## config.mk

```make
export PLATFORM = ihp-sg13g2
export DESIGN_NAME = memory_stage
export DESIGN_NICKNAME = d
export VERILOG_FILES = /design/src/rtl/memory_stage.sv
export SDC_FILE = /design/constraint.sdc
export NUM_CORES = 1
export LEC_CHECK = 0
export BUFFER_PORTS_ARGS = -buffer_cell sg13g2_buf_2
export CAP_MARGIN = 30
export CORE_MARGIN = 20
export CORE_UTILIZATION = 40
export DETAILED_ROUTE_END_ITERATION = 7
export GPL_TIMING_DRIVEN = 0
export PLACE_DENSITY = 0.73
export REMOVE_ABC_BUFFERS = 1
export SETUP_SLACK_MARGIN = 0.05
export SYNTH_ARGS = -nofsm -noshare
export SYNTH_HDL_FRONTEND = slang
export SYNTH_SLANG_ARGS = --single-unit
```

## constraint.sdc

```tcl
create_clock -name clk -period 2.87 [get_ports clk]
set_input_delay 0.1435 -clock clk [delete_from_list [all_inputs] [get_ports clk]]
set_output_delay 0.1435 -clock clk [all_outputs]
set_load 0.05 [all_outputs]
```

## src/rtl/memory_stage.sv

```systemverilog
// rtl/memory_stage.sv - RISC-V MEM pipeline stage: data-memory handshake, branch resolve, MEM/WB register
//
// Purpose:
//   Issues loads/stores from the EX/MEM register over a req/ready handshake
//   that may insert wait states. Stalls upstream while an access is open and
//   aborts it after MEM_TIMEOUT wait cycles. Resolves branch/jump redirection
//   and owns the MEM/WB register.
//
// Ports:
//   clk, rst                 clock, synchronous active-low reset
//   RegWriteM..ZeroM         EX/MEM control bits and ALU zero flag
//   ALUResultM, ReadData2_M  address / ALU result, store data
//   WriteAddr_M, PCTargetM   destination register, branch/jump target
//   dmem_req/we/addr/wdata   data-memory request channel
//   dmem_ready, dmem_rdata   data-memory completion and load data
//   stall_mem                freezes PC, IF/ID, ID/EX and EX/MEM
//   PCSrcM, PCTargetOut      fetch redirection
//   RegWriteW..WriteAddr_W   MEM/WB register outputs
//   mem_err                  one-cycle pulse after a timeout abort

module memory_stage #(
    parameter int MEM_TIMEOUT = 15
) (
    input  logic        clk,
    input  logic        rst,
    input  logic        RegWriteM,
    input  logic        MemReadM,
    input  logic        MemWriteM,
    input  logic        MemtoRegM,
    input  logic        BranchM,
    input  logic        BNEM,
    input  logic        JMPM,
    input  logic        ZeroM,
    input  logic [31:0] ALUResultM,
    input  logic [31:0] ReadData2_M,
    input  logic [4:0]  WriteAddr_M,
    input  logic [31:0] PCTargetM,
    output logic        dmem_req,
    output logic        dmem_we,
    output logic [31:0] dmem_addr,
    output logic [31:0] dmem_wdata,
    input  logic        dmem_ready,
    input  logic [31:0] dmem_rdata,
    output logic        stall_mem,
    output logic        PCSrcM,
    output logic [31:0] PCTargetOut,
    output logic        RegWriteW,
    output logic        MemtoRegW,
    output logic [31:0] ReadDataW,
    output logic [31:0] ALUResultW,
    output logic [4:0]  WriteAddr_W,
    output logic        mem_err
);

    typedef enum logic {
        S_IDLE,
        S_WAIT
    } state_t;

    localparam logic [7:0] TIMEOUT = MEM_TIMEOUT[7:0];

    state_t      state_q, state_d;
    logic [7:0]  cnt_q, cnt_d;
    logic        access;
    logic        is_load;
    logic        abort;

    logic        reg_write_q, mem_to_reg_q, mem_err_q;
    logic [31:0] read_data_q, alu_result_q;
    logic [4:0]  write_addr_q;

    assign access  = MemReadM | MemWriteM;
    // A simultaneous read+write is treated as a store: no load data captured.
    assign is_load = MemReadM & ~MemWriteM;

    assign dmem_we    = MemWriteM;
    assign dmem_addr  = ALUResultM;
    assign dmem_wdata = ReadData2_M;

    assign PCSrcM      = JMPM | (BranchM & ZeroM) | (BNEM & ~ZeroM);
    assign PCTargetOut = PCTargetM;

    always_comb begin
        state_d  = state_q;
        cnt_d    = cnt_q;
        dmem_req = 1'b0;
        abort    = 1'b0;
        case (state_q)
            S_IDLE: begin
                dmem_req = access;
                if (access && !dmem_ready) begin
                    state_d = S_WAIT;
                    cnt_d   = 8'd1;
                end
            end
            S_WAIT: begin
                dmem_req = 1'b1;
                if (dmem_ready) begin
                    state_d = S_IDLE;
                    cnt_d   = 8'd0;
                end else if (cnt_q == TIMEOUT) begin
                    abort   = 1'b1;
                    state_d = S_IDLE;
                    cnt_d   = 8'd0;
                end else if (cnt_q != 8'hFF) begin
                    cnt_d = cnt_q + 8'd1;
                end
            end
            default: begin
                state_d = S_IDLE;
                cnt_d   = 8'd0;
            end
        endcase
    end

    // Low in both the completion cycle and the abort cycle so upstream
    // advances exactly when the MEM/WB register takes its final value.
    assign stall_mem = dmem_req & ~dmem_ready & ~abort;

    always_ff @(posedge clk) begin
        if (!rst) begin
            state_q      <= S_IDLE;
            cnt_q        <= 8'd0;
            reg_write_q  <= 1'b0;
            mem_to_reg_q <= 1'b0;
            read_data_q  <= 32'h0;
            alu_result_q <= 32'h0;
            write_addr_q <= 5'd0;
            mem_err_q    <= 1'b0;
        end else begin
            state_q   <= state_d;
            cnt_q     <= cnt_d;
            mem_err_q <= abort;
            if (abort) begin
                reg_write_q  <= 1'b0;
                mem_to_reg_q <= 1'b0;
                read_data_q  <= 32'h0;
            end else if (stall_mem) begin
                // Bubble; data fields hold since nothing consumes them.
                reg_write_q  <= 1'b0;
                mem_to_reg_q <= 1'b0;
            end else begin
                reg_write_q  <= RegWriteM;
                mem_to_reg_q <= MemtoRegM;
                alu_result_q <= ALUResultM;
                write_addr_q <= WriteAddr_M;
                read_data_q  <= is_load ? dmem_rdata : 32'h0;
            end
        end
    end

    assign RegWriteW   = reg_write_q;
    assign MemtoRegW   = mem_to_reg_q;
    assign ReadDataW   = read_data_q;
    assign ALUResultW  = alu_result_q;
    assign WriteAddr_W = write_addr_q;
    assign mem_err     = mem_err_q;

endmodule

```

## ihp-sg13g2_excerpts/config.mk

```make
# From ihp-sg13g2/config.mk (excerpt)
# A value set with ?= is a default, which the design's own settings replace.
export DONT_USE_CELLS += \
sg13g2_lgcp_1 \
sg13g2_sighold \
sg13g2_slgcp_1 \
sg13g2_dfrbp_2
export CORE_MARGIN ?= 17.5
export PLACE_DENSITY ?= 0.65
export MIN_ROUTING_LAYER    ?= Metal2
export MAX_ROUTING_LAYER    ?= Metal5
```

## ihp-sg13g2_excerpts/tech.lef

```lef
# From ihp-sg13g2/lef/sg13g2_tech.lef (excerpt)
LAYER Metal1
  TYPE ROUTING ;
  DIRECTION HORIZONTAL ;
  PITCH 0.42 ;
  WIDTH 0.16 ;
END Metal1
LAYER Metal2
  TYPE ROUTING ;
  DIRECTION VERTICAL ;
  PITCH 0.48 ;
  WIDTH 0.20 ;
END Metal2
LAYER Metal3
  TYPE ROUTING ;
  DIRECTION HORIZONTAL ;
  PITCH 0.42 ;
  WIDTH 0.20 ;
END Metal3
LAYER Metal4
  TYPE ROUTING ;
  DIRECTION VERTICAL ;
  PITCH 0.48 ;
  WIDTH 0.20 ;
END Metal4
LAYER Metal5
  TYPE ROUTING ;
  DIRECTION HORIZONTAL ;
  PITCH 0.42 ;
  WIDTH 0.20 ;
END Metal5
# From ihp-sg13g2/lef/sg13g2_stdcell.lef (excerpt)
SITE CoreSite
  CLASS CORE ;
  SIZE 0.48 BY 3.78 ;
END CoreSite
```

## ihp-sg13g2_excerpts/setRC.tcl

```tcl
# From ihp-sg13g2/setRC.tcl (excerpt)
# Resistance in kohm and capacitance in pF, per um of wire. Final timing uses extracted values instead.
set_layer_rc -layer Metal2 -resistance 2.53519E-03 -capacitance 1.69121E-04
set_layer_rc -layer Metal3 -resistance 1.54329E-03 -capacitance 1.82832E-04
set_layer_rc -layer Metal4 -resistance 6.31424E-04 -capacitance 1.66454E-04
set_layer_rc -layer Metal5 -resistance 6.84051E-04 -capacitance 8.57431E-05
set_wire_rc -signal -resistance 2.07259E-03 -capacitance 1.73072E-04
set_wire_rc -clock -resistance 2.48603E-03 -capacitance 1.44812E-04
```

## ihp-sg13g2_excerpts/cells.lib

```liberty
/* Parts of the Liberty data used for synthesis and timing (excerpt, values as in the source).
   Cells: for some kinds of gate, the type with the most instances after synthesis of run 1. Some
   cells of the worst setup path after layout of run 1 are included. Some of that path's arcs have
   their delay table, in full. The other tables are samples, cut to their first index points. Other
   cells, attributes and tables are omitted. */
/* ihp-sg13g2/lib/sg13g2_stdcell_typ_1p20V_25C.lib */
library (sg13g2_stdcell_typ_1p20V_25C) {
  delay_model : table_lookup;
  capacitive_load_unit (1,pf);
  leakage_power_unit : "1pW";
  time_unit : "1ns";
  voltage_unit : "1V";
  input_threshold_pct_fall : 50;
  input_threshold_pct_rise : 50;
  nom_temperature : 25;
  nom_voltage : 1.2;
  output_threshold_pct_fall : 50;
  output_threshold_pct_rise : 50;
  slew_lower_threshold_pct_fall : 20;
  slew_lower_threshold_pct_rise : 20;
  slew_upper_threshold_pct_fall : 80;
  slew_upper_threshold_pct_rise : 80;
  operating_conditions (sg13g2_stdcell_typ_1p20V_25C) {
    process : 1;
    temperature : 25;
    voltage : 1.2;
  }
  power_lut_template (POWER_7x7ds1) {
    variable_1 : input_transition_time;
    variable_2 : total_output_net_capacitance;
  }
  lu_table_template (TIMING_DELAY_7x7ds1) {
    variable_1 : input_net_transition;
    variable_2 : total_output_net_capacitance;
  }
  power_lut_template (passive_POWER_7x1ds1) {
    variable_1 : input_transition_time;
  }
  cell (sg13g2_a21oi_1) {
    area : 9.072;
    cell_leakage_power : 114.477;
    pin (Y) {
      direction : "output";
      function : "!((A1*A2)+B1)";
      max_capacitance : 0.3;
    }
    pin (A1) {
      direction : "input";
      capacitance : 0.00301392;
    }
    pin (A2) {
      direction : "input";
      capacitance : 0.00304949;
    }
    pin (B1) {
      direction : "input";
      capacitance : 0.00287829;
    }
  }
  cell (sg13g2_and4_1) {
    area : 14.5152;
    pin (X) {
      direction : "output";
      function : "(A*B*C*D)";
      max_capacitance : 0.3;
      timing () {
        related_pin : "B";
        timing_sense : positive_unate;
        timing_type : combinational;
        cell_rise (TIMING_DELAY_7x7ds1) {
          index_1 ("0.0186, 0.0966, 0.174, 0.3294, 0.6408, 1.263, 2.5074");
          index_2 ("0.001, 0.0234, 0.039, 0.0648, 0.108, 0.18, 0.3");
          values ( \
            "0.127583, 0.210797, 0.255763, 0.328406, 0.44857, 0.647727, 0.979931", \
            "0.157046, 0.240545, 0.285983, 0.35858, 0.478557, 0.678141, 1.0117", \
            "0.18056, 0.26552, 0.311143, 0.383898, 0.504006, 0.703886, 1.036", \
            "0.217087, 0.304998, 0.350972, 0.42413, 0.544678, 0.744496, 1.07682", \
            "0.270831, 0.3647, 0.411112, 0.48413, 0.604255, 0.804193, 1.13718", \
            "0.345623, 0.453648, 0.501508, 0.574126, 0.69408, 0.894551, 1.22651", \
            "0.453219, 0.583462, 0.636456, 0.712449, 0.833553, 1.03429, 1.36555" \
          );
        }
      }
    }
    pin (A) {
      direction : "input";
      capacitance : 0.00236977;
    }
    pin (B) {
      direction : "input";
      capacitance : 0.00249579;
    }
    pin (C) {
      direction : "input";
      capacitance : 0.00249119;
    }
    pin (D) {
      direction : "input";
      capacitance : 0.00249915;
    }
  }
  cell (sg13g2_buf_1) {
    area : 7.2576;
    cell_leakage_power : 110.317;
    pin (X) {
      direction : "output";
      function : "A";
      max_capacitance : 0.3;
      internal_power () {
        related_pin : "A";
        rise_power (POWER_7x7ds1) {
          index_1 ("0.0186, 0.0966, 0.174");
          index_2 ("0.001, 0.0234");
          values ( \
            "0.00571442, 0.00612442", \
            "0.00544305, 0.00577911", \
            "0.00548104, 0.00572757" \
          );
        }
      }
    }
    pin (A) {
      direction : "input";
      capacitance : 0.00226339;
    }
  }
  cell (sg13g2_dfrbpq_1) {
    area : 48.9888;
    cell_leakage_power : 510.516;
    pin (Q) {
      direction : "output";
      function : "IQ";
      max_capacitance : 0.3;
    }
    pin (CLK) {
      direction : "input";
      capacitance : 0.00276968;
      internal_power () {
        rise_power (passive_POWER_7x1ds1) {
          index_1 ("0.0186, 0.0966");
          values ( \
            "0.0110468, 0.0106605" \
          );
        }
      }
    }
    pin (D) {
      direction : "input";
      capacitance : 0.00141962;
    }
    pin (RESET_B) {
      direction : "input";
      capacitance : 0.00508666;
    }
    ff (IQ,IQN) {
      clear : "RESET_B'";
      clocked_on : "CLK";
      next_state : "D";
    }
  }
  cell (sg13g2_nand2_1) {
    area : 7.2576;
    cell_leakage_power : 81.2456;
    pin (Y) {
      direction : "output";
      function : "!(A*B)";
      max_capacitance : 0.3;
    }
    pin (A) {
      direction : "input";
      capacitance : 0.00288593;
    }
    pin (B) {
      direction : "input";
      capacitance : 0.00297812;
    }
  }
  cell (sg13g2_nand3_1) {
    area : 9.072;
    pin (Y) {
      direction : "output";
      function : "!(A*B*C)";
      max_capacitance : 0.3;
      timing () {
        related_pin : "B";
        timing_sense : negative_unate;
        timing_type : combinational;
        cell_fall (TIMING_DELAY_7x7ds1) {
          index_1 ("0.0186, 0.0966, 0.174, 0.3294, 0.6408, 1.263, 2.5074");
          index_2 ("0.001, 0.0234, 0.039, 0.0648, 0.108, 0.18, 0.3");
          values ( \
            "0.0533148, 0.188643, 0.281644, 0.435409, 0.692412, 1.12095, 1.83511", \
            "0.0793009, 0.223065, 0.316535, 0.470481, 0.727995, 1.15692, 1.87092", \
            "0.0964369, 0.254611, 0.349713, 0.504202, 0.761771, 1.19054, 1.9057", \
            "0.119542, 0.308527, 0.411013, 0.569884, 0.82877, 1.25777, 1.97299", \
            "0.151558, 0.395689, 0.514605, 0.689952, 0.960926, 1.39386, 2.10871", \
            "0.19783, 0.52577, 0.675432, 0.886294, 1.19177, 1.65365, 2.38264", \
            "0.268195, 0.709684, 0.911292, 1.18024, 1.55747, 2.09096, 2.88425" \
          );
        }
      }
    }
    pin (A) {
      direction : "input";
      capacitance : 0.00287977;
    }
    pin (B) {
      direction : "input";
      capacitance : 0.00300949;
    }
    pin (C) {
      direction : "input";
      capacitance : 0.00297917;
    }
  }
}
```

# == Yosys cells after proc, flatten, opt, wreduce, memory -nomap -nowiden ==
# Index checks and enable logic that the tools add are counted.
# op_classes
addsub,1
n_eq_ne,4
muxes,14
n_bitwise,15
reduce_logical,6
# op_table
op,n
$mux 32,1
$mux 8,4
$pmux 8 s2,1
$add 8x1->8 const B,1
$eq 8x4->1 const B,1
$ne 8x8->1 const B,1
$not 1->1,7
$mux 1,6
$and 1x1->1,5
$ne 4x2->1 const B,1
$pmux 1 s2,2
$reduce_and 2->1,2
$or 1x1->1,3
$reduce_or 3->1,1
$ne 2x2->1 const B,1
$reduce_or 2->1,1
$logic_and 1x1->1,1
$logic_not 1->1,1
# word_totals
regBits,81
output_inout_bits,172
wordCells,48

# == Depth between registers and ports, before layout ==
# Gate-level depths: netlist of run 1.
# depth
ltp_word,8
ltp_mapped,7

# == Worst setup path before layout of run 1 ==
# OpenSTA, ideal clock, no wires.
# synth_path
path_type,reg-to-output
startpoint,register cnt_q[1]
endpoint,output stall_mem
arrival_time_ps,914
required_ps,2727
setup_slack_ps,1813
path_stages_with_launch,8
n_path_buf,3
cell_sequence,dfrbpq_1 and4_1 buf_4 nand3_1 buf_4 buf_4 nand2_1 inv_1
# synth_via
elab_chain_cells,6
# synth_lines
element,line_no,source
from (decl),63,"logic [7:0] cnt_q, cnt_d;"
from (signal assigned),132,cnt_q <= cnt_d;
$eq 8x4->1,101,end else if (cnt_q == TIMEOUT) begin
$mux 1,101,
$mux 1,98,if (dmem_ready) begin
$mux 1,88,case (state_q)
$not 1->1 (no source line),-,
$and 1x1->1,118,assign stall_mem = dmem_req & ~dmem_ready & ~abort;
to (decl),44,"output logic stall_mem,"
# Every way passes these cells.

# == Worst setup path after layout of run 1 ==
# layout_path
startpoint,register cnt_q[1]
endpoint,"register read_data_q[2], in the netlist ReadDataW[2]"
# layout_via
elab_chain_cells,6
elab_cells_between_ends,7
# layout_lines
element,line_no,source
$eq 8x4->1 *,101,
$mux 1 *,101,
$mux 1 *,98,
$mux 1 *,88,
$not 1->1 (no source line),-,
$and 1x1->1,118,
to (signal assigned),147,read_data_q <= is_load ? dmem_rdata : 32'h0;
to (decl),69,"logic [31:0] read_data_q, alu_result_q;"
# Mark *: on every way between the ends. The rest lies on a longest branch, timed or not.
# A chain may end at the register's enable or synchronous reset.

# == The excerpt's cells in the synthesized netlist of run 1 ==
# synth_cell_usage
lib_cell,n,total_area_um2
buf_1,110,798.3
nand2_1,90,653.2
dfrbpq_1,81,3968.1
a21oi_1,43,390.1
nand3_1,15,136.1
and4_1,1,14.5
types not in the excerpt (26),143,1614.1
total,483,7574.4

# == Cell delays on the worst setup path of the routed design of run 1 ==
# With extracted wires. A load is pins plus wire; the timer also models wire resistance, so a delay can differ from the table's value at that load.
# layout_path_start
path_type,reg-to-reg
launch_clock_arrival_ns,0.3260
# layout_arcs
lib_cell,pins,edge_in_out,input_wire_delay_ns,input_transition_ns,load_cap_pF,cell_delay_ns,t_out_ns
dfrbpq_1,CLK->Q,rise->rise,0.0000,0.0359,0.0311,0.2512,0.5772
and4_1,B->X,rise->rise,0.0002,0.1315,0.0282,0.2654,0.8428
nand3_1,B->Y,rise->fall,0.0006,0.1320,0.0040,0.1074,0.9508
buf_1,A->X,fall->fall,0.0000,0.0744,0.0359,0.1594,1.1103
buf_1,A->X,fall->fall,0.0006,0.1167,0.0499,0.2057,1.3166
nand2_2,B->Y,fall->rise,0.0009,0.1593,0.0029,0.0632,1.3807
buf_1,A->X,rise->rise,0.0000,0.0448,0.0308,0.1468,1.5275
buf_1,A->X,rise->rise,0.0002,0.1313,0.0630,0.2684,1.7960
buf_1,A->X,rise->rise,0.0019,0.2606,0.0604,0.2910,2.0890
nor3_1,A->Y,rise->fall,0.0003,0.2505,0.0019,0.0939,2.1831
# layout_path_end
arrival_time_ns,2.1831
required_ns,3.0721
setup_slack_ns,0.8890

==> flow_summary.toml, run 1 <==
[run_status]
outcome = "finished, violations left"
violations = "fanout limit"

[final_layout]
nets = 884
drive_gt1_frac = 0.315
stdcell_count = 753
diodes = 0
area_growth_pct = 37.8

[floorplanning]
die_y_um = 178
die_w_um = 178
nWellTaps = 0
rows = 35
core-area_mm2 = 0.0182
start_util = 0.417
pin_count = 316
fp.dieArea_mm2 = 0.0315

[synthesis]
synthTopCellsByArea = "dfrbpq_1 52%, buf_1 11%, nand2_1 8.6%"
ys_types = 32
ys_ff_latch = 81
synth.largest_area_cell = "dfrbpq_1"
syn_avg_cell_area_um2 = 15.7
synth-seq-area-share = 0.524
syn_inst = 483
synth_top_area_frac = 0.524
syn-cell-area_mm2 = 0.00758
ys_warn_count = 1

[setup_path]
crit_path_top_delay_cell = "buf_1"
worst-path-max-fanout = 8
startpoint_type = "flip-flop"
crit_type = "reg2reg"
cp.arrival_ps = 2180
required_ps = 3070
path_cells = "and4_1 -> nand3_1 -> buf_1 -> buf_1 -> nand2_2 -> buf_1 -> buf_1 -> buf_1 -> nor3_1"
end_kind = "flip-flop"
slowest_delay_ps = 290
crit_top_cell = "buf_1"

[pwr]
cellInternalPower_mw = 2.18
power_density_mw_per_mm2 = 267
seq_power_share = 0.579
cellLeakagePower_nw = 552
power_frac_clock = 0.270
switchingPower_uw = 607
peakVddDrop_mv = 4.41
swShare = 0.218
comb_power_share = 0.151

[placement]
place_inst = 669
hpwl_mm = 19.9
port_buffers = 187
gp_congestion = 0.580

[global_route]
grt_use_total = 0.105
overflow = 0
grt_pass1_wl_mm = 34.5
grt_pass1_vias = 4288
antenna_found_initial = 0
grt_max_degree = 17

[route]
via_per_inst = 5.28
via_count = 3977
antenna_left = 0
wl_metal2_mm = 11.0
firstDrtPassIters = 4
routedWlPerCell_um = 33.1
wl_metal4_um = 478
drt-initial-drc-count = 159
metal3_length_mm = 11.7
drc_errors = 0
wirelength_mm = 24.9

[clocking]
hold_buffers = 49
cts_setup_buffers = 0
cts_max_level = 4
cts-resized-gates = 0
cts_sinks = 81
clk_latency_ps = 330
clk_path_buf_depth = 2
cts_tree = "built"
cts_made_buffers = 17
cts_root_buf = "buf_4"
clk_pin_slew_worst_paths_ps = 40

[timing]
fmax_ghz = 0.505
worst_pin_slew_ps = 316
clock_skew_ps = 4.71
slew_violations = 0
fin_setup_tns_ps = 0
rsz0062_at_grt = "false"
setup_viol = 0
post-route-min-period_ps = 1980
final_hold_viol_count = 0
slew_headroom = 0.874
drv_fanout = 1
timing.final.crit_share = 0.690

[job]
cap_violations = 0

[worst_hold_path]
holdCritPathClass = "in2reg"
synthesized netlist by cell type (all sizes together):
master	n
nand3	15
nor2b	4
mux2	1
inv	9
dfrbpq	81
a22oi	20
nor4	1
and4	1
a21oi	55
or2	4
a221oi	2
nor2	27
nand2b	1
nand3b	1
nand2	91
xnor2	1
and2	1
and3	1
nand4	3
tiehi	1
o21ai	8
nor3	27
buf	127
a21o	1
kinds of logic (layout without fill, tap and decap cells):
group / after synthesis / in the layout / share of synthesized area
AND/OR/NAND/NOR: 177 / 177 / 0.205
buffers and inverters: 136 / 326 / 0.148
AO/OA/AOI/OAI: 86 / 86 / 0.118
flip-flops: 81 / 81 / 0.524
other: 1 / 81 / 0.000958
XOR/XNOR: 1 / 1 / 0.00192
multiplexers: 1 / 1 / 0.00240
per-layer routing:
metal / global-route usage / share of wire
Metal5: 0.0266 / 0.069
Metal4: 0 / 0.019
Metal2: 0.219 / 0.44
Metal3: 0.175 / 0.47
path summary, 6_finish.rpt:
kind / startpoint / to / slack [ps] / cells after the start
setup / recovery: cnt_q[1] / ReadDataW[2] / 890 / 9
setup reg to reg: cnt_q[1] / ReadDataW[2] / 890 / 9
hold reg to reg: ALUResultW[26] / ALUResultW[26] / 300 / 2
hold / removal: dmem_rdata[2] / ReadDataW[2] / 20 / 3
sequential cells by signal, indices dropped and copies added, names as in the netlist:
signal       count
WriteAddr_W      5
RegWriteW        1
cnt_q            8
MemtoRegW        1
mem_err          1
ALUResultW      32
state_q          1
ReadDataW       32
power groups by stage:
stage                     clock network (mW)  registers (mW)  logic [mW]
after detailed placement                   0            1.63       0.373
after global placement                     0            1.62       0.364
after global routing                   0.814            1.61       0.449
final                                  0.752            1.61       0.420
after CTS                              0.775            1.61       0.415
after floorplan                            0            1.71       0.102
critical path, delay by kind of cell, from the launching register on:
family / cells / cell delay, ps
AND/OR/NAND/NOR: 4 / 530
buffers and inverters: 5 / 1080
flip-flops: 1 / 250
cells in the final DEF, fill, tap and decap left out, types with 2 or more instances in the layout:
cell           count
inv_1             24
buf_2            187
tiehi             81
nand4_1            3
nor3_1             9
nand2_1           90
nor2b_1            3
buf_1             46
dfrbpq_1          81
a21oi_1           43
o21ai_1            8
buf_8             16
a221oi_1           2
a21oi_2           12
nand3_1           15
a22oi_1           20
dlygate4sd3_1     52
or2_1              4
nor2_1            26
nor3_2            18
through the flow:
step / utilization / hold WS (ps) / cell area [um2] / worst slack, ps / power (mW)
floorplan: - / 241 / 7090 / 631 / 1.81
global placement: 0.484 / 282 / 8780 / -412 / 1.99
detailed placement: 0.502 / 287 / 9120 / 898 / 2.00
CTS: 0.572 / 0.0856 / 10400 / 882 / 2.80
global route: 0.575 / 3.40 / 10400 / 739 / 2.88
finish: 0.575 / 16.3 / 10400 / 889 / 2.78
layout make-up:
type / count / area [um2]
multi-input cells: 265 / 2480
fillers: 986 / 7720
tie cells: 81 / 588
inverters: 9 / 49.0
clock buffers: 17 / 392
clock inverters: 15 / 81.6
repair buffers: 285 / 2880
flip-flops and latches: 81 / 3970
(Power assumes the default switching activity.)
==> inputs of run 2 (changes only) <==
ABC_AREA = 1   (was default)
CORE_UTILIZATION = 39   (was 40)
PLACE_DENSITY = 0.75   (was 0.73)
clock period = 1.7 ns   (was 2.87 ns; I/O delays follow)
==> run 2 against run 1 <==
The flow still finishes with violations (fanout limit). Clock skew fell by 0.97 ps. Via count rose by 6.1%. Non-clock buffer count rose by 15. Synthesized cell count rose by 3.7%. Wire length fell by 1.3%. Hold slack improved by 0.57 ps. Final cell count rose by 5.2%. Largest cell class unchanged.
==> flow_summary.toml, run 2 <==
[global_route]
overflow = 0
grt_use_total = 0.103
grt_max_degree = 17
antenna_found_initial = 0
grt_pass1_vias = 4219
grt_pass1_wl_mm = 34.0

[pwr]
swShare = 0.224
total_power_mw = 4.80
cellLeakagePower_nw = 542
comb_power_share = 0.162
switchingPower_mw = 1.07
power_frac_clock = 0.267
power_density_mw_per_mm2 = 449
seq_power_share = 0.571
peakVddDrop_mv = 12.1
cellInternalPower_mw = 3.72

[timing]
slew_violations = 0
setup_viol = 0
rsz0062_at_grt = "false"
slew_headroom = 0.904
timing.final.crit_share = 0.893
worst_pin_slew_ps = 240
fmax_ghz = 0.659
clock_skew_ps = 3.74
final_hold_viol_count = 0
fin_setup_tns_ps = 0
post-route-min-period_ps = 1520
drv_fanout = 1

[route]
drt-initial-drc-count = 214
via_per_inst = 5.33
via_count = 4221
firstDrtPassIters = 4
antenna_left = 0
routedWlPerCell_um = 31.0
wirelength_mm = 24.6
drc_errors = 0

[synthesis]
synth-seq-area-share = 0.537
synth.largest_area_cell = "dfrbpq_1"
ys_types = 26
ys_ff_latch = 81
synthFlopType = "dfrbpq_1"
ys_warn_count = 1
yosysMostFrequentCell = "buf_1"
syn_inst = 501
synthTopCellsByArea = "dfrbpq_1 54%, buf_1 10%, a21oi_1 9.6%"
synth_top_area_frac = 0.537
yosys-top-cells-count = "103 x buf_1, 81 x dfrbpq_1, 78 x a21oi_1"
syn-cell-area_mm2 = 0.00739
syn_avg_cell_area_um2 = 14.8

[final_layout]
layout_common_cells = "188 x buf_2, 81 x dfrbpq_1, 81 x tiehi, 78 x a21oi_1, 69 x dlygate4sd3_1"
drive_gt1_frac = 0.279
final_common_cell = "buf_2"
nets = 923
multi_input_area_mm2 = 0.00216
post-route-util = 0.588
finalInstanceArea_mm2 = 0.0107
fillerInstances = 980
area_growth_pct = 44.3
register_area_mm2 = 0.00397
diodes = 0

[setup_path]
crit_path_top_delay_cell = "dfrbpq_1"
slowest_delay_ps = 210
startpoint_type = "flip-flop"
cp.arrival_ps = 1430
crit_type = "reg2out"
path_cells = "inv_4 -> nand4_1 -> nor2_2 -> a21oi_1 -> buf_2 -> buf_4 -> buf_2 -> buf_4"
required_ps = 1620
worst-path-max-fanout = 8
end_kind = "output port"

[placement]
placed_cell_area_mm2 = 0.00901
hpwl_mm = 19.2
gp_congestion = 0.566
port_buffers = 187

[clocking]
clk_latency_ps = 330
cts_made_buffers = 17
cts_root_buf = "buf_4"
cts_max_level = 4
clk_pin_slew_worst_paths_ps = 40
clk_path_buf_depth = 2
cts_tree = "built"
cts_sinks = 81

[worst_hold_path]
holdCritPathClass = "in2reg"

[floorplanning]
die_w_um = 178
start_util = 0.407
pin_count = 316
fp.dieArea_mm2 = 0.0316
nWellTaps = 0
core-area_mm2 = 0.0182
rows = 35
die_y_um = 178

[run_status]
outcome = "finished, violations left"
violations = "fanout limit"

[job]
cap_violations = 0
[run 2: cell types whose count changed after synthesis, moves of 5 or more]
cell,change
nand2_1,-58
o21ai_1,+50
inv_1,+42
a21oi_1,+35
a22oi_1,-20
nor3_2,-16
a21oi_2,-11
buf_2,+9
nor2b_1,+9
nor3_1,-8
buf_1,-7
buf_4,-5
[run 2: power by group through the flow]
stage               Clock [mW]  Sequential [mW]  Combinational (mW)
finish                    1.28             2.74               0.776
global route              1.38             2.74               0.828
global placement             0             2.76               0.641
floorplan                    0             2.93               0.162
detailed placement           0             2.77               0.659
CTS                       1.32             2.74               0.763
[run 2: metal layers]
layer / vias to the layer above / global-route usage / routed length (um)
Metal4: 34 / 0.00188 / 779
Metal2: 1984 / 0.253 / 12700
Metal5: - / 0.0277 / 1790
Metal1: 2067 / - / -
Metal3: 136 / 0.138 / 9330
[run 2: timing repair]
item / CTS / global route
hold buffers: 69 / 0
endpoints found under the hold margin: 68 / 0
pin swaps: 0 / 0
endpoints found under the setup margin: 9 / 1
gates resized for setup: 7 / 2
setup buffers: 0 / 3
[run 2: final timing paths]
path	startpoint	endpoint	slack [ps]	cells after the start
worst max-delay path	cnt_q[4]	stall_mem	180	8
worst max register to register	cnt_q[4]	ReadDataW[11]	240	9
worst min-delay path	dmem_rdata[25]	ReadDataW[25]	20	4
worst min register to register	cnt_q[2]	cnt_q[2]	310	2
[run 2: layout make-up]
class                      instances  area share
clock buffer                      17      0.0367
clock inverter                    15     0.00765
inverter                          54      0.0284
multi-input combinational        244       0.203
sequential                        81       0.372
tie                               81      0.0551
timing repair buffer             300       0.298
[run 2: cell families (layout without fill, tap and decap cells)]
| family | count (synthesis) | count (layout) | synth area share |
|---|---|---|---|
| AO/OA/AOI/OAI | 137 | 137 | 0.169 |
| XOR/XNOR | 1 | 1 | 0.00196 |
| buffers and inverters | 175 | 386 | 0.170 |
| flip-flops | 81 | 81 | 0.537 |
| other | 1 | 81 | 0.000982 |
| AND/OR/NAND/NOR | 106 | 106 | 0.121 |
[run 2: critical path, delay by kind of cell (launching register included)]
kind,cells,cell delay [ps]
AOI/OAI and AO/OA,1,110
buffers and inverters,5,470
DFF,1,210
and+or+nand+nor,2,310
[run 2: through the flow]
stage               hold slack [ps]  instances  worst slack, ps
detailed placement              170        688            -68.3
finish                         16.8        792              182
global route                   5.78        792             64.6
floorplan                       170        460            -1790
global placement                170        647            -2520
CTS                            5.25        789             58.5
==> inputs of run 3 (changes only) <==
PLACE_DENSITY = 0.81   (was 0.75)
REMOVE_ABC_BUFFERS = default   (was 1)
==> run 3 against run 2 <==
The flow still finishes with violations (fanout limit). Hold slack better by 54 ps. Critical path depth is 2 higher. Setup slack gained 2.9 ps.
==> flow_summary.toml, run 3 (synthesis results as in run 2) <==
[run_status]
outcome = "finished, violations left"
violations = "fanout limit"

[setup_path]
path_cells = "inv_1 -> nand3b_1 -> nand2_1 -> buf_4 -> buf_4 -> buf_8 -> buf_4 -> buf_2 -> a21oi_1 -> dlygate4sd3_1"
worstReg2RegStart = "state_q"
cp.depth = 10
slowest_delay_ps = 370
crit_start = "state_q"
startpoint_type = "flip-flop"
r2r_slack_ps = 180
end_kind = "flip-flop"
crit_type = "reg2reg"
crit_family = "buffers and inverters"
worst-path-max-fanout = 8
cp.arrival_ps = 1730
crit_top_cell = "buf_4"
worstReg2RegEnd = "WriteAddr_W[1]"
path_buf_inv = 7
r2r_cells = 10
crit_path_top_delay_cell = "dlygate4sd3_1"
required_ps = 1910
worstSetupEndpoint = "WriteAddr_W[1]"

[global_route]
grt_use_total = 0.105
antenna_found_initial = 0
grt_pass1_vias = 4602
grt_max_degree = 17
overflow = 0
grt_pass1_wl_mm = 36.2

[placement]
gp_congestion = 0.618
port_buffers = 251
place_ws_ps = -130
place_inst = 859
hpwl_mm = 19.8
placed_cell_area_mm2 = 0.0104

[route]
metal3_length_mm = 10.2
highest_layer = "Metal4"
drt-initial-drc-count = 194
wl_metal4_um = 814
antenna_left = 0
firstDrtPassIters = 4
wirelength_mm = 25.4
via_per_inst = 4.73
routedWlPerCell_um = 26.4
wl_metal2_mm = 14.5
via_count = 4562
drc_errors = 0

[clocking]
cts_max_level = 4
cts_made_buffers = 17
clk_pin_slew_worst_paths_ps = 40
cts_root_buf = "buf_4"
clk_path_buf_depth = 2
clk_latency_ps = 330
cts_sinks = 81
cts_setup_buffers = 0
cts_tree = "built"

[worst_hold_path]
holdCritPathClass = "in2reg"

[floorplanning]
rows = 35
start_util = 0.407
pin_count = 316
nWellTaps = 0
die_y_um = 178
die_w_um = 178
fp.dieArea_mm2 = 0.0316
core-area_mm2 = 0.0182

[timing]
slew_violations = 0
drv_fanout = 1
fmax_ghz = 0.660
worst_pin_slew_ps = 283
post-route-min-period_ps = 1520
timing.hold.ws_ps = 71.2
setup_viol = 0
finalWorstSetupSlack_ps = 185
clock_skew_ps = 3.20
timing.final.crit_share = 0.891
rsz0062_at_grt = "false"
fin_setup_tns_ps = 0
final_hold_viol_count = 0
slew_headroom = 0.887

[final_layout]
stdcell_count = 964
area_growth_pct = 64.2
nets = 1095
layout_common_cells = "265 x buf_2, 126 x buf_1, 81 x dfrbpq_1, 81 x tiehi, 77 x a21oi_1"
diodes = 0
final_common_cell = "buf_2"
post-route-util = 0.669
finalInstanceArea_mm2 = 0.0121
drive_gt1_frac = 0.314

[pwr]
power_density_mw_per_mm2 = 415
cellLeakagePower_nw = 472
total_power_mw = 5.04
peakVddDrop_mv = 7.49

[job]
cap_violations = 0
## run 3: tightest hold or removal path, stage by stage
cell and delay (ps):
buf_2 50, inv_1 40, a21oi_1 80, nand2_1 50
nand2_1 30, a21oi_1 30
## run 3: area by class of cell
class / count / area, um2
inverter: 54 / 303
clock buffer: 17 / 392
multi-input combinational: 244 / 2160
buffer: 121 / 956
tie: 81 / 588
sequential: 81 / 3970
timing repair buffer: 351 / 3690
fill: 912 / 6020
clock inverter: 15 / 81.6
## run 3: worst min path at each step
stage | start | end | slack, ps | cells after the start
final | dmem_ready | cnt_q[0] | 70 | 6
after detailed placement | WriteAddr_M[1] | WriteAddr_W[1] | 250 | 3
after global placement | WriteAddr_M[3] | WriteAddr_W[3] | 250 | 3
after CTS | dmem_rdata[17] | ReadDataW[17] | 4 | 4
after global routing | dmem_ready | cnt_q[0] | 70 | 6
after floorplan | MemtoRegM | MemtoRegW | 180 | 1
## run 3: where the power goes
part	total, mW	internal [mW]	switching [mW]
registers	2.74	2.70	0.0367
logic	1.04	0.373	0.664
clock network	1.27	0.735	0.531
## run 3: repair_timing
item                       in CTS  in global routing
resized for setup               3                  5
hold buffers                   71                  2
pin swaps                       0                  0
hold endpoints to repair       70                  2
gates cloned                    0                  0
setup endpoints to repair      32                 10
## run 3: metal layers
metal | vias to the layer above | GRT usage
Metal2 | 2025 | 0.285
Metal4 | 0 | 0.00449
Metal1 | 2427 | -
Metal3 | 110 | 0.148
Metal5 | - | 0
